**src/rtl/serial_fa_sequencer_pkg.sv**
```systemverilog
// Shared definitions for the bit-serial full-adder sequencer: FSM state encodings
// and a counter-width helper.
// Latency: n/a (definitions only). Backpressure: n/a.
package serial_fa_sequencer_pkg;

    localparam int STATE_W = 2;

    typedef enum logic [STATE_W-1:0] {
        ST_IDLE  = 2'd0,
        ST_DRIVE = 2'd1,
        ST_DONE  = 2'd2
    } state_t;

    // Width of a counter that must hold 0..n-1; never narrower than one bit.
    function automatic int cnt_w(input int n);
        return (n > 1) ? $clog2(n) : 1;
    endfunction

endpackage

```
**src/rtl/serial_fa_shreg.sv**
```systemverilog
// Operand/result right-shift registers for the serial adder (a, b in; sum out).
// Latency: load and shift take effect on the next rising edge. Backpressure: none, enables only.
// Ports: load_i/op_a_i/op_b_i load operands; shift_i/sum_bit_i shift one bit; *_q current, *_d next.
module serial_fa_shreg #(
    parameter int WIDTH = 4
) (
    input  logic             clk,
    input  logic             rst_n,
    input  logic             load_i,
    input  logic             shift_i,
    input  logic [WIDTH-1:0] op_a_i,
    input  logic [WIDTH-1:0] op_b_i,
    input  logic             sum_bit_i,
    output logic [WIDTH-1:0] a_d_o,
    output logic [WIDTH-1:0] b_d_o,
    output logic [WIDTH-1:0] s_d_o,
    output logic [WIDTH-1:0] s_q_o
);

    logic [WIDTH-1:0] a_q, b_q, s_q;
    logic [WIDTH-1:0] a_d, b_d, s_d;
    logic [WIDTH:0]   s_cat;

    // New sum bit enters at the MSB; after WIDTH shifts bit 0 sits at the LSB.
    assign s_cat = {sum_bit_i, s_q} >> 1;

    always_comb begin
        a_d = a_q;
        b_d = b_q;
        s_d = s_q;
        if (load_i) begin
            a_d = op_a_i;
            b_d = op_b_i;
            s_d = '0;
        end else if (shift_i) begin
            a_d = a_q >> 1;
            b_d = b_q >> 1;
            s_d = s_cat[WIDTH-1:0];
        end
    end

    always_ff @(posedge clk or negedge rst_n) begin
        if (!rst_n) begin
            a_q <= '0;
            b_q <= '0;
            s_q <= '0;
        end else begin
            a_q <= a_d;
            b_q <= b_d;
            s_q <= s_d;
        end
    end

    assign a_d_o = a_d;
    assign b_d_o = b_d;
    assign s_d_o = s_d;
    assign s_q_o = s_q;

endmodule

```
**src/rtl/serial_fa_sequencer.sv**
```systemverilog
// Bit-serial adder controller time-sharing one external full-adder cell over WIDTH bits.
// Latency: done pulses WIDTH*SETTLE_CYCLES edges after the accepting edge.
// Backpressure: start accepted only while ready=1; requests while busy are dropped, not queued.
// Ports: start/abort/op_a/op_b/cin request side; ready/done/sum/cout result side;
//        fa_a/fa_b/fa_cin drive the shared cell, fa_sum/fa_cout are sampled back from it.
module serial_fa_sequencer
    import serial_fa_sequencer_pkg::*;
#(
    parameter int WIDTH         = 4,
    parameter int SETTLE_CYCLES = 2
) (
    input  logic             clk,
    input  logic             rst_n,
    input  logic             start,
    input  logic             abort,
    input  logic [WIDTH-1:0] op_a,
    input  logic [WIDTH-1:0] op_b,
    input  logic             cin,
    output logic             ready,
    output logic             done,
    output logic [WIDTH-1:0] sum,
    output logic             cout,
    output logic             fa_a,
    output logic             fa_b,
    output logic             fa_cin,
    input  logic             fa_sum,
    input  logic             fa_cout
);

    localparam int IDX_W = cnt_w(WIDTH);
    localparam int SET_W = cnt_w(SETTLE_CYCLES);
    localparam logic [IDX_W-1:0] LAST_BIT    = IDX_W'(WIDTH - 1);
    localparam logic [SET_W-1:0] LAST_SETTLE = SET_W'(SETTLE_CYCLES - 1);

    state_t           state_q;
    logic [IDX_W-1:0] bit_idx_q;
    logic [SET_W-1:0] settle_cnt_q;
    logic             carry_q;
    logic             ready_q, done_q, cout_q;
    logic             fa_a_q, fa_b_q, fa_cin_q;
    logic [WIDTH-1:0] sum_q;

    logic             load_en, sample_en;
    logic [WIDTH-1:0] a_d, b_d, s_d, s_q;

    // Abort takes priority over a sample falling on the same edge.
    assign load_en   = (state_q == ST_IDLE) && start;
    assign sample_en = (state_q == ST_DRIVE) && !abort && (settle_cnt_q == LAST_SETTLE);

    serial_fa_shreg #(.WIDTH(WIDTH)) u_shreg (
        .clk       (clk),
        .rst_n     (rst_n),
        .load_i    (load_en),
        .shift_i   (sample_en),
        .op_a_i    (op_a),
        .op_b_i    (op_b),
        .sum_bit_i (fa_sum),
        .a_d_o     (a_d),
        .b_d_o     (b_d),
        .s_d_o     (s_d),
        .s_q_o     (s_q)
    );

    always_ff @(posedge clk or negedge rst_n) begin
        if (!rst_n) begin
            state_q      <= ST_IDLE;
            bit_idx_q    <= '0;
            settle_cnt_q <= '0;
            carry_q      <= 1'b0;
            ready_q      <= 1'b1;
            done_q       <= 1'b0;
            sum_q        <= '0;
            cout_q       <= 1'b0;
            fa_a_q       <= 1'b0;
            fa_b_q       <= 1'b0;
            fa_cin_q     <= 1'b0;
        end else begin
            case (state_q)
                ST_IDLE: begin
                    if (start) begin
                        state_q      <= ST_DRIVE;
                        ready_q      <= 1'b0;
                        carry_q      <= cin;
                        bit_idx_q    <= '0;
                        settle_cnt_q <= '0;
                        // Bit 0 goes onto the cell on the accept edge so it
                        // gets the full settle window.
                        fa_a_q       <= a_d[0];
                        fa_b_q       <= b_d[0];
                        fa_cin_q     <= cin;
                    end
                end
                ST_DRIVE: begin
                    if (abort) begin
                        state_q  <= ST_IDLE;
                        ready_q  <= 1'b1;
                        fa_a_q   <= 1'b0;
                        fa_b_q   <= 1'b0;
                        fa_cin_q <= 1'b0;
                    end else if (sample_en) begin
                        settle_cnt_q <= '0;
                        carry_q      <= fa_cout;
                        if (bit_idx_q == LAST_BIT) begin
                            state_q  <= ST_DONE;
                            done_q   <= 1'b1;
                            sum_q    <= s_d;
                            cout_q   <= fa_cout;
                            fa_a_q   <= 1'b0;
                            fa_b_q   <= 1'b0;
                            fa_cin_q <= 1'b0;
                        end else begin
                            bit_idx_q <= bit_idx_q + 1'b1;
                            // Next operand bits come from the post-shift value.
                            fa_a_q    <= a_d[0];
                            fa_b_q    <= b_d[0];
                            fa_cin_q  <= fa_cout;
                        end
                    end else begin
                        settle_cnt_q <= settle_cnt_q + 1'b1;
                    end
                end
                ST_DONE: begin
                    state_q <= ST_IDLE;
                    done_q  <= 1'b0;
                    ready_q <= 1'b1;
                end
                default: begin
                    state_q <= ST_IDLE;
                    done_q  <= 1'b0;
                    ready_q <= 1'b1;
                end
            endcase
        end
    end

    assign ready  = ready_q;
    assign done   = done_q;
    assign sum    = sum_q;
    assign cout   = cout_q;
    assign fa_a   = fa_a_q;
    assign fa_b   = fa_b_q;
    assign fa_cin = fa_cin_q;

endmodule

```
**config.mk**
```make
export PLATFORM = asap7
export DESIGN_NAME = serial_fa_sequencer
export DESIGN_NICKNAME = d
export VERILOG_FILES = /design/src/rtl/serial_fa_sequencer_pkg.sv /design/src/rtl/serial_fa_shreg.sv /design/src/rtl/serial_fa_sequencer.sv
export SDC_FILE = /design/constraint.sdc
export NUM_CORES = 1
export LEC_CHECK = 0
export ABC_AREA = 1
export BUFFER_PORTS_ARGS = -buffer_cell BUFx2_ASAP7_75t_R
export CORE_UTILIZATION = 30
export CORNER = WC
export CTS_CLUSTER_SIZE = 40
export DETAILED_ROUTE_END_ITERATION = 16
export PLACE_DENSITY = 0.61
export SYNTH_ARGS = -nofsm -noshare
export SYNTH_HDL_FRONTEND = slang
export SYNTH_SLANG_ARGS = --single-unit
```
**constraint.sdc**
```tcl
# times in ps, capacitances in fF
create_clock -name clk -period 550 [get_ports clk]
set_clock_uncertainty 20 [all_clocks]
set_input_delay 27.5 -clock clk [delete_from_list [all_inputs] [get_ports clk]]
set_output_delay 27.5 -clock clk [all_outputs]
set_load 2 [all_outputs]
```
; ---- Word level (Yosys, flattened, before mapping)
; Index checks and enable logic that the tools add are counted.
[totals]
regBits = 27
latchBits = 0
rom_bits = 0
wordCells = 84
inputBits = 15
mem_bits_rw = 0
memories = 0
[op_classes]
shift = 0
div_mod_pow = 0
bitwise = 2
multipliers = 0
muxes = 41
n_reduce_logical = 14
n_addsub = 2
n_lt_le_gt_ge = 0
eq_ne = 10
[op_table]
columns = operator, count
row1 = 2-to-1 mux 4 bit, 6
row2 = 2-to-1 mux 1 bit, 19
row3 = 2-to-1 mux 2 bit, 8
row4 = one-hot mux 1 bit (2 select lines), 6
row5 = "inequality test 2 bit, second input constant", 5
row6 = AND reduction 3 bit, 3
row7 = one-hot mux 2 bit (2 select lines), 2
row8 = AND reduction 4 bit, 2
row9 = AND reduction 5 bit, 1
row10 = nonzero test 2 bit, 2
row11 = logical AND 1 bit, 3
row12 = "inequality test 3 x 2 -> 1 bit, second input constant", 1
row13 = "inequality test 3 bit, second input constant", 1
row14 = "adder 2 x 1 -> 2 bit, second input constant", 1
row15 = "== test 2 x 1 -> 1 bit, second input constant", 1
row16 = "== test 2 bit, second input constant", 1
row17 = logical NOT 2 bit, 1
row18 = "inequality test 2 x 1 -> 1 bit, second input constant", 1
row19 = inverter 1 bit, 2
row20 = AND reduction 2 bit, 1
row21 = "adder 1 bit, second input constant", 1
row22 = logical NOT 1 bit, 1

; ---- Longest topological paths before layout
; Gate-level depths: netlist (run 1).
[depth]
depth_word = 9
depth_mapped = 7
ltp_nobuf = 7

; ---- Modules after synthesis
; Synthesis (run 1) repeated with hierarchy kept, for this count alone.
[hier_totals]
hier_cells = 157
hier_area_um2 = 23.036
[modules_own_cells]
columns = mod, n_inst, cells_each, seq_area_each_um2, area_per_inst_um2
row1 = serial_fa_sequencer, 1, 90, 5.686, 13.268
row2 = serial_fa_shreg, 1, 67, 4.549, 9.769

; ---- Worst setup path after synthesis (run 1)
; Ideal clock, no wire load.
[synth_path]
path_kind = reg2reg
start = reg state_q[1]
end = reg cout_q, in the netlist cout
arrival_ps = 344.4
setup_slack_ps = 151.6
synth_period_minus_slack_ps = 398.4
stages_incl_launch_ff = 7
required_ps = 496.0
cell_sequence = DFFASRHQNx1 -> NAND2x2 -> NOR2x2 -> NAND2x2 -> NOR2x2 -> INVx3 -> AO21x2
[synth_between]
elab_chain_len = 4
[synth_lines]
columns = element, line_no
row1 = "start, declared", serial_fa_sequencer.sv:35  ; state_t state_q;
row2 = "start signal, assigned", serial_fa_sequencer.sv:66  ; state_q <= ST_IDLE;
row3 = "start signal, assigned", serial_fa_sequencer.sv:81  ; state_q <= ST_DRIVE;
row4 = "start signal, assigned", serial_fa_sequencer.sv:95  ; state_q <= ST_IDLE;
row5 = == test 2 x 1 -> 1 bit (*), "serial_fa_sequencer.sv:48, serial_fa_sequencer.sv:78"
row6 = logical AND 1 bit (2 in series), serial_fa_sequencer.sv:48  ; assign sample_en = (state_q == ST_DRIVE) && !abort && (settle_cnt_q == LAST_SETTLE);
row7 = AND reduction 4 bit (no source line) (*), -
row8 = "end signal, assigned", serial_fa_sequencer.sv:107  ; cout_q <= fa_cout;
row9 = "end, declared", serial_fa_sequencer.sv:39  ; logic ready_q, done_q, cout_q;
; Mark *: on every way between the ends. The rest lies on a longest branch, timed or not.
; A chain may end at the register's enable or synchronous reset.

; ---- Worst setup path in the final report (run 1)
[layout_path]
start = reg state_q[0]
end = reg u_shreg.b_q[2]
[layout_between]
elab_chain_len = 4
[layout_lines]
columns = element, line_no
row1 = == test 2 x 1 -> 1 bit, serial_fa_sequencer.sv:48
row2 = logical AND 1 bit (2 in series), serial_fa_sequencer.sv:48
row3 = nonzero test 2 bit (no source line), -
row4 = "end signal, assigned", serial_fa_shreg.sv:45  ; b_q <= '0;
row5 = "end signal, assigned", serial_fa_shreg.sv:49  ; b_q <= b_d;
row6 = "end, declared", serial_fa_shreg.sv:20  ; logic [WIDTH-1:0] a_q, b_q, s_q;
; Several ways; a longest one is shown, not always the timed one.

==> impl_metrics.ini, run 1 <==
[run_status]
status = finished clean

[routing]
postRouteWirelength_um = 374
avgViaCountPerCell = 5.19
number_of_vias_after_detailed_routing = 1457
detail-route-antenna-nets = 0
count_of_unresolved_drc_violations_after_routing = 0
detail_route.first_pass.iterations = 3
initial_detailed_routing_violation_count = 15
drt-wirelength-per-cell_um = 1.33

[sta]
worst_slack_ps = 107
hold_viol_final = 0
final.setup.tns_ps = 0
worstMarginPinSlew_ps = 180
drv_slew = 0
layout_worst_path_cycle_share = 0.805
clock.fmax_mhz = 2260
finalWorstPathRequiredPeriod_ps = 443
max-slew-margin-rel = 0.439
grt_setup_unrepaired = false
finalSetupViolCount = 0

[die]
initial_utilization = 0.314
io_pins = 25
floorplan.rows = 29
dieArea_sq_um = 102
core_region_area_sq_um = 63.0
die_w_um = 10.1
die_height_um = 10.1

[grt]
via_count_of_the_first_global_routing_pass = 1409
global_route.overflow_total = 0
track_usage = 0.0485
grt_start_max_net_pins = 27
grt_first_pass_wirelength_um = 624

[pwr]
peakVddDrop_v = 0.00152
cell_int_power_uw = 117
power.share.clock = 0.095
powerDensity_nw_per_um2 = 7360
sw_frac = 0.413
power_frac_seq = 0.404
power.share.combinational = 0.501
p_sw_uw = 82.9
p_leak_uw = 0.230

[synthesis]
synth_sequential_area_ratio = 0.518
synth_warnings = 1
register_bit_total_from_synthesis = 27
netlist_instances = 133
synth.cell_area_sq_um = 19.8
netlist-cell-type-count = 23
syn_area_per_cell_sq_um = 0.149

[placement]
placedInstanceArea_sq_um = 24.3
portBuffers = 24
detailed_place_hpwl_um = 276
place.gp.congestion = 0.519
setup_ws_pre_cts_ps = 114

[clocking]
clk_root_buffer_cell = BUFx2
cts_hold_buf = 33
cts_tree = built
h-tree-depth = 1
clkSlewWorstSetupHoldPaths_ps = 70
cts_buffers = 3
clk-insertion-delay-late_ps = 75
cts_resized = 0
numClockSinks = 27
post_cts.repair.setup_buffers = 0
cts_buffer_depth = 2

[cells_and_area]
fill_cells = 345
syn_to_final_growth_pct = 37.9
final_layout_size_suffix_gt1_frac = 0.363
antenna-diode-count = 0
design.final.nets = 239
finish.instance_area_sq_um = 27.2

[setup_path]
cp_max_fo = 8
timing.critical_path.required_ps = 577
reg2reg_setup_slack_ps = 107
worstReg2RegEnd = u_shreg.b_q[2]
worstSetupStartpoint = state_q[0]
reg_to_reg_startpoint = state_q[0]
worstPathArrival_ps = 470
worst_r2r_path_depth = 7
critPathCaptureType = flip-flop
worst-setup-path-type = reg -> reg
kind_of_start_point_of_the_critical_path = flip-flop

[hold_path]
hold_end = fa_b
timing.hold.worst.class = in -> reg
worstHoldPathCells = 5
worstHoldStart = op_b[0]

[run]
cap_violations = 0
==> worst max path at each step <==
stage | to | slack (ps)
floorplan | cout | 152
global placement | u_shreg.s_q_o[3] | 125
detailed placement | sum[0] | 114
CTS | u_shreg.b_q[1] | 106
global route | u_shreg.b_q[1] | 91
finish | u_shreg.b_q[2] | 107
==> critical path, cell delays in order (launching register included) <==
cell and delay (ps):
DFFASRHQNx1 126, INVx3 30, NAND2x2 33, NOR3x1 67
BUFx2 67, AOI22x1 22, BUFx2 36, OAI21x1 12
==> logic make-up after synthesis <==
group                  count (synthesis)  synth area share
AND/OR/NAND/NOR                       33             0.162
other                                  1           0.00221
flip-flops                            27             0.518
buffers and inverters                 32            0.0782
AO/OA/AOI/OAI                         40             0.240
==> registers in the layout (all words and copies together) (netlist names), 2 cells and up <==
signal	cells
sum	4
u_shreg.a_q	4
u_shreg.b_q	4
u_shreg.s_q_o	4
bit_idx_q	2
state_q	2
==> area by class of cell <==
cell class / instances / area [sq um] / area share
inverters: 30 / 1.39 / 0.0509
repair buffers: 62 / 4.52 / 0.166
multi-input cells: 73 / 7.93 / 0.291
well taps: 58 / 1.69 / 0.0621
tie cells: 27 / 1.18 / 0.0434
clock buffers: 4 / 0.292 / 0.0107
flip-flops and latches: 27 / 10.2 / 0.376
==> cell usage after synthesis, drive strengths merged <==
master,number,area share
BUF,2,0.0081
INV,30,0.070
AND2,5,0.022
DFFASRHQN,27,0.52
NOR3,1,0.0081
OR2,2,0.0089
NAND2,7,0.037
AOI21,7,0.041
OAI21,18,0.11
OR3,1,0.0044
TIEHI,1,0.0022
AND3,3,0.013
AOI22,6,0.044
AO22,2,0.013
NOR2,14,0.068
AO21,6,0.027
AO221,1,0.0074
==> per-stage QoR <==
| stage | util | total power, uW | cells | hold slack (ps) |
|---|---|---|---|---|
| finish | 0.432 | 201 | 281 | 6.52 |
| global route | 0.432 | 210 | 281 | 2.48 |
| CTS | 0.429 | 202 | 278 | 0.405 |
| detailed placement | 0.386 | 178 | 241 | 43.1 |
| global placement | 0.386 | 177 | 241 | 43.5 |
| floorplan | - | 158 | 159 | -35.3 |
==> layout by cell type (no fill, tap or decap) <==
cell and count:
BUFx2 66, INVx1 27, DFFASRHQNx1 27, TIEHIx1 27
OAI21x1 18, NOR2x1 12, AOI21x1 7, AOI22x1 6
NAND2x1 5, AND2x2 5, AO21x1 5, AND3x1 3
INVx3 2, NAND2x2 2, NOR2x2 2, OR2x2 2
AO22x1 2, NOR3x1 1, INVx2 1, OR3x1 1
AO221x1 1, AO21x2 1
==> power by group through the flow <==
stage / sequential, uW / combinational (uW) / clock (uW)
floorplan: 81.0 / 77.0 / 0
global placement: 82.5 / 94.7 / 0
detailed placement: 82.7 / 95.2 / 0
CTS: 81.3 / 101 / 19.3
global route: 82.3 / 107 / 20.7
finish: 81.1 / 100 / 19.0
==> metal layers <==
metal	up-vias	track usage	part of all wire	wire length, um
M3	64	0.0924	0.46	173
M1	573	-	-	-
M2	809	0.111	0.42	157
M7	-	0	0	0
M4	11	0.0195	0.094	35
M5	0	0.0152	0.021	8
M6	0	0	0	0
Note: power is estimated with default switching activity, not from simulation.
==> inputs of run 2 (changes only) <==
Settings changed: PLACE_DENSITY 0.61 to 0.62.
Clock period 550 ps to 360 ps, I/O delays scaled along.
==> impl_metrics.ini, run 2 (synthesized netlist as in run 1, its figures left out) <==
[run_status]
status = finished, violations left
violations = setup timing

[grt]
grt_first_pass_wirelength_um = 671
track_usage = 0.0517
grt_start_max_net_pins = 18
via_count_of_the_first_global_routing_pass = 1524
global_route.overflow_total = 0

[clocking]
clkSlewWorstSetupHoldPaths_ps = 78
cts_buffers = 3
clk-insertion-delay-late_ps = 79
numClockSinks = 27
clk_root_buffer_cell = BUFx2
cts_tree = built
cts_buffer_depth = 2
h-tree-depth = 1

[die]
die_height_um = 10.1
die_w_um = 10.1
dieArea_sq_um = 102
io_pins = 25
floorplan.rows = 29
core_region_area_sq_um = 63.0
initial_utilization = 0.314

[setup_path]
worst-setup-path-type = reg -> reg
critPathCaptureType = flip-flop
reg_to_reg_startpoint = state_q[0]
worst_r2r_path_depth = 8
worstSetupStartpoint = state_q[0]
worstPathArrival_ps = 410
reg2reg_setup_slack_ps = -18
kind_of_start_point_of_the_critical_path = flip-flop
timing.critical_path.required_ps = 392
cp_max_fo = 5
cp-endpoint = bit_idx_q[1]
worstReg2RegEnd = bit_idx_q[1]

[cells_and_area]
design.final.nets = 270
layout_commonest_cell = BUFx2
utilization = 0.492
highest_count_cells_in_the_layout_ignoring_fill_and_taps = BUFx2, DFFASRHQNx1, TIEHIx1
antenna-diode-count = 0
final_layout_size_suffix_gt1_frac = 0.484
syn_to_final_growth_pct = 56.8

[routing]
routed-wl-m3_um = 195
number_of_vias_after_detailed_routing = 1548
count_of_unresolved_drc_violations_after_routing = 0
drt-wirelength-per-cell_um = 1.30
avgViaCountPerCell = 4.96
wl_m2_um = 172
m4_length_um = 27
detail_route.first_pass.iterations = 3
detail-route-antenna-nets = 0
route.top_layer_used = M5
postRouteWirelength_um = 406
initial_detailed_routing_violation_count = 23

[hold_path]
timing.hold.worst.class = in -> reg

[sta]
hold_viol_final = 0
finalSetupViolCount = 12
worst_slack_ps = -17.6
worstMarginPinSlew_ps = 122
worst_hold_slack_ps = 10.3
layout_worst_path_cycle_share = 1.05
grt_setup_unrepaired = true
finalWorstPathRequiredPeriod_ps = 378
max-slew-margin-rel = 0.618
clock.fmax_mhz = 2650
drv_slew = 0

[pwr]
powerDensity_nw_per_um2 = 11200
p_leak_uw = 0.307
peakVddDrop_v = 0.00266

[placement]
detailed_place_hpwl_um = 280
place.gp.congestion = 0.514
portBuffers = 24

[run]
cap_violations = 0
run 2: cell types whose count changed in the layout (fill, tap and decap cells not counted), sizes merged:
cell and delta:
INV +1, NOR2 +1, BUF +29
run 2: final cells by class:
| class | instances | area, sq um |
|---|---|---|
| timing repair buffer | 92 | 7.41 |
| tap | 58 | 1.69 |
| sequential | 27 | 10.2 |
| tie | 27 | 1.18 |
| inverter | 30 | 1.44 |
| clock inverter | 1 | 0.0875 |
| clock buffer | 3 | 0.219 |
| fill | 367 | 32.0 |
| multi-input combinational | 74 | 8.72 |
run 2: per-layer routing:
| metal | global-route usage | up-vias |
|---|---|---|
| M6 | 0 | 0 |
| M1 | - | 636 |
| M4 | 0.0191 | 12 |
| M5 | 0.0123 | 0 |
| M2 | 0.118 | 851 |
| M3 | 0.102 | 49 |
| M7 | 0 | - |
run 2: what timing repair did:
item                                    in CTS  in global routing
hold endpoints to repair                    43                  8
endpoints found under the setup margin      19                 23
hold buffers                                39                  1
gates resized for setup                     10                  9
pin swaps                                    7                  3
setup buffers                                4                  8
gates cloned                                 1                  0
run 2: critical path: stages (launching register included):
cell	delay (ps)
DFFASRHQNx1	122
INVx3	23
NAND2x2	25
BUFx3	37
AO21x1	37
OAI21x1	20
BUFx3	41
NAND2x2	14
OAI21x1	11
run 2: worst min path at each step:
stage / slack (ps) / depth (start not counted) / from / end
3_3_place_gp: 24 / 1 / rst_n / fa_b
6_report: 10 / 4 / abort / ready
4_1_cts: 0.4 / 5 / rst_n / u_shreg.s_q_o[3]
2_1_floorplan: -45 / 0 / rst_n / ready
5_1_grt: 5 / 4 / abort / ready
3_5_place_dp: 25 / 1 / rst_n / fa_b
run 2: stage by stage:
step | setup TNS (ps) | area [sq um] | total power [uW] | std cells | worst slack, ps
after floorplan | -219 | 21.2 | 244 | 159 | -35.2
after global placement | -41.2 | 25.9 | 291 | 255 | -8.11
after detailed placement | -58.6 | 25.9 | 292 | 255 | -10.3
after CTS | -185 | 29.9 | 337 | 303 | -21.9
after global routing | -305 | 31.0 | 364 | 312 | -29.3
final | -117 | 31.0 | 348 | 312 | -17.6
run 2: report_power, final:
group	total [uW]	switching (uW)	internal (uW)	leakage [uW]
combinational	194	101	92.4	0.243
sequential	124	18.0	106	0.0599
clock	30.1	22.1	8.06	0.00424
total	348	141	207	0.307
==> inputs of run 3 (changes only) <==
Settings changed: SETUP_SLACK_MARGIN set to 15.0, SLEW_MARGIN set to 20.
==> impl_metrics.ini, run 3 (synthesized netlist as in run 1, its figures left out) <==
[placement]
portBuffers = 24
detailed_place_hpwl_um = 267
place.gp.congestion = 0.525
post-place-cells = 254

[cells_and_area]
design.final.nets = 262
highest_count_cells_in_the_layout_ignoring_fill_and_taps = BUFx2, DFFASRHQNx1, TIEHIx1
layout_commonest_cell = BUFx2
antenna-diode-count = 0
syn_to_final_growth_pct = 51.2
layout.cells.non_filler = 304
final_layout_size_suffix_gt1_frac = 0.447

[run]
cap_violations = 0

[grt]
track_usage = 0.0489
grt_start_max_net_pins = 25
via_count_of_the_first_global_routing_pass = 1503
global_route.overflow_total = 0
grt_first_pass_wirelength_um = 647

[routing]
postRouteWirelength_um = 370
initial_detailed_routing_violation_count = 30
wl_m2_um = 143
avgViaCountPerCell = 4.91
drt-wirelength-per-cell_um = 1.22
detail_route.first_pass.iterations = 2
number_of_vias_after_detailed_routing = 1492
routed-wl-m3_um = 179
count_of_unresolved_drc_violations_after_routing = 0
detail-route-antenna-nets = 0
m4_length_um = 36

[setup_path]
crit_chain = INVx3 > NAND2x2 > BUFx3 > AO21x1 > OAI21x1 > BUFx3 > NAND2x2 > OAI21x1
critical-path-slowest-cell = DFFASRHQNx1
timing.critical_path.slowest_cell_delay_ps = 120
cp_max_fo = 5
kind_of_start_point_of_the_critical_path = flip-flop
worst-setup-path-type = reg -> reg
timing.critical_path.required_ps = 400
timing.critical_path.buf_inv = 3
cpLargestDelayFamily = flip-flops
critPathCaptureType = flip-flop
worstPathArrival_ps = 411

[die]
dieArea_sq_um = 102
floorplan.rows = 29
die_w_um = 10.1
io_pins = 25
initial_utilization = 0.314
die_height_um = 10.1
core_region_area_sq_um = 63.0

[sta]
final.setup.tns_ps = -62.1
grt_setup_unrepaired = true
max-slew-margin-rel = 0.494
worstMarginPinSlew_ps = 162
hold_viol_final = 0
layout_worst_path_cycle_share = 1.03
finalWorstPathRequiredPeriod_ps = 371
drv_slew = 0
worst_hold_slack_ps = 3.31
worst_slack_ps = -10.7
clock.fmax_mhz = 2700
finalSetupViolCount = 12

[clocking]
clk-insertion-delay-late_ps = 81
clkSlewWorstSetupHoldPaths_ps = 74
cts_buffer_depth = 2
cts_buffers = 3
numClockSinks = 27
cts_tree = built
clk_root_buffer_cell = BUFx2
h-tree-depth = 1

[pwr]
peakVddDrop_v = 0.00296
p_total_uw = 335
p_leak_uw = 0.290
powerDensity_nw_per_um2 = 11200

[run_status]
violations = setup timing
status = finished, violations left

[hold_path]
timing.hold.worst.class = in -> async
## run 3: cell count changes in the layout (fill, tap and decap cells not counted), sizes merged
cell	change
BUF	-7
NOR2	-1
## run 3: layout make-up
| class | count | area (sq um) |
|---|---|---|
| Fill cell | 333 | 33.1 |
| Sequential cell | 27 | 10.2 |
| Multi-Input combinational cell | 73 | 8.28 |
| Timing Repair Buffer | 85 | 6.74 |
| Tap cell | 58 | 1.69 |
| Inverter | 30 | 1.41 |
| Tie cell | 27 | 1.18 |
| Clock buffer | 3 | 0.219 |
| Clock inverter | 1 | 0.117 |
## run 3: path summary, 6_finish.rpt
kind | startpoint | to | slack [ps] | cells after the start
min reg2reg | u_shreg.a_q[2] | u_shreg.a_q[2] | 59 | 1
min | rst_n | ready | 3 | 6
min in group clk | op_a[1] | u_shreg.a_q[1] | 6 | 6
max reg2reg | state_q[0] | bit_idx_q[1] | -11 | 8
max in group asynchronous | rst_n | cout | 189 | 7
max | state_q[0] | bit_idx_q[1] | -11 | 8
## run 3: worst register-to-register path, stage delays in order, from the launching register on
cell and delay (ps):
DFFASRHQNx1 120, INVx3 23, NAND2x2 26, BUFx3 38
AO21x1 37, OAI21x1 19, BUFx3 43, NAND2x2 16
OAI21x1 12
## run 3: report_power, final
group	switching, uW	leakage, uW	internal, uW
logic	96.3	0.225	84.7
registers	16.0	0.0599	106
clock network	22.9	0.00495	8.64
## run 3: per-layer routing
metal | vias to the layer above | track usage | part of all wire
M3 | 71 | 0.101 | 0.48
M4 | 10 | 0.0223 | 0.097
M6 | 0 | 0 | 0
M1 | 619 | - | -
M7 | - | 0 | 0
M2 | 792 | 0.103 | 0.39
M5 | 0 | 0.0114 | 0.030
## run 3: repair_timing
action	CTS	global route
setup buffers	7	0
pin swaps	11	2
hold buffers	39	0
resized for setup	10	2
setup endpoints to repair	24	26
cloned	0	0
hold endpoints to repair	43	0
## run 3: through the flow
step / setup WS (ps) / util / cell area, sq um
finish: -10.7 / 0.474 / 29.9
global route: -24.0 / 0.474 / 29.9
CTS: -10.4 / 0.474 / 29.8
floorplan: -35.2 / - / 21.2
global placement: -17.3 / 0.408 / 25.7
detailed placement: -23.0 / 0.408 / 25.7
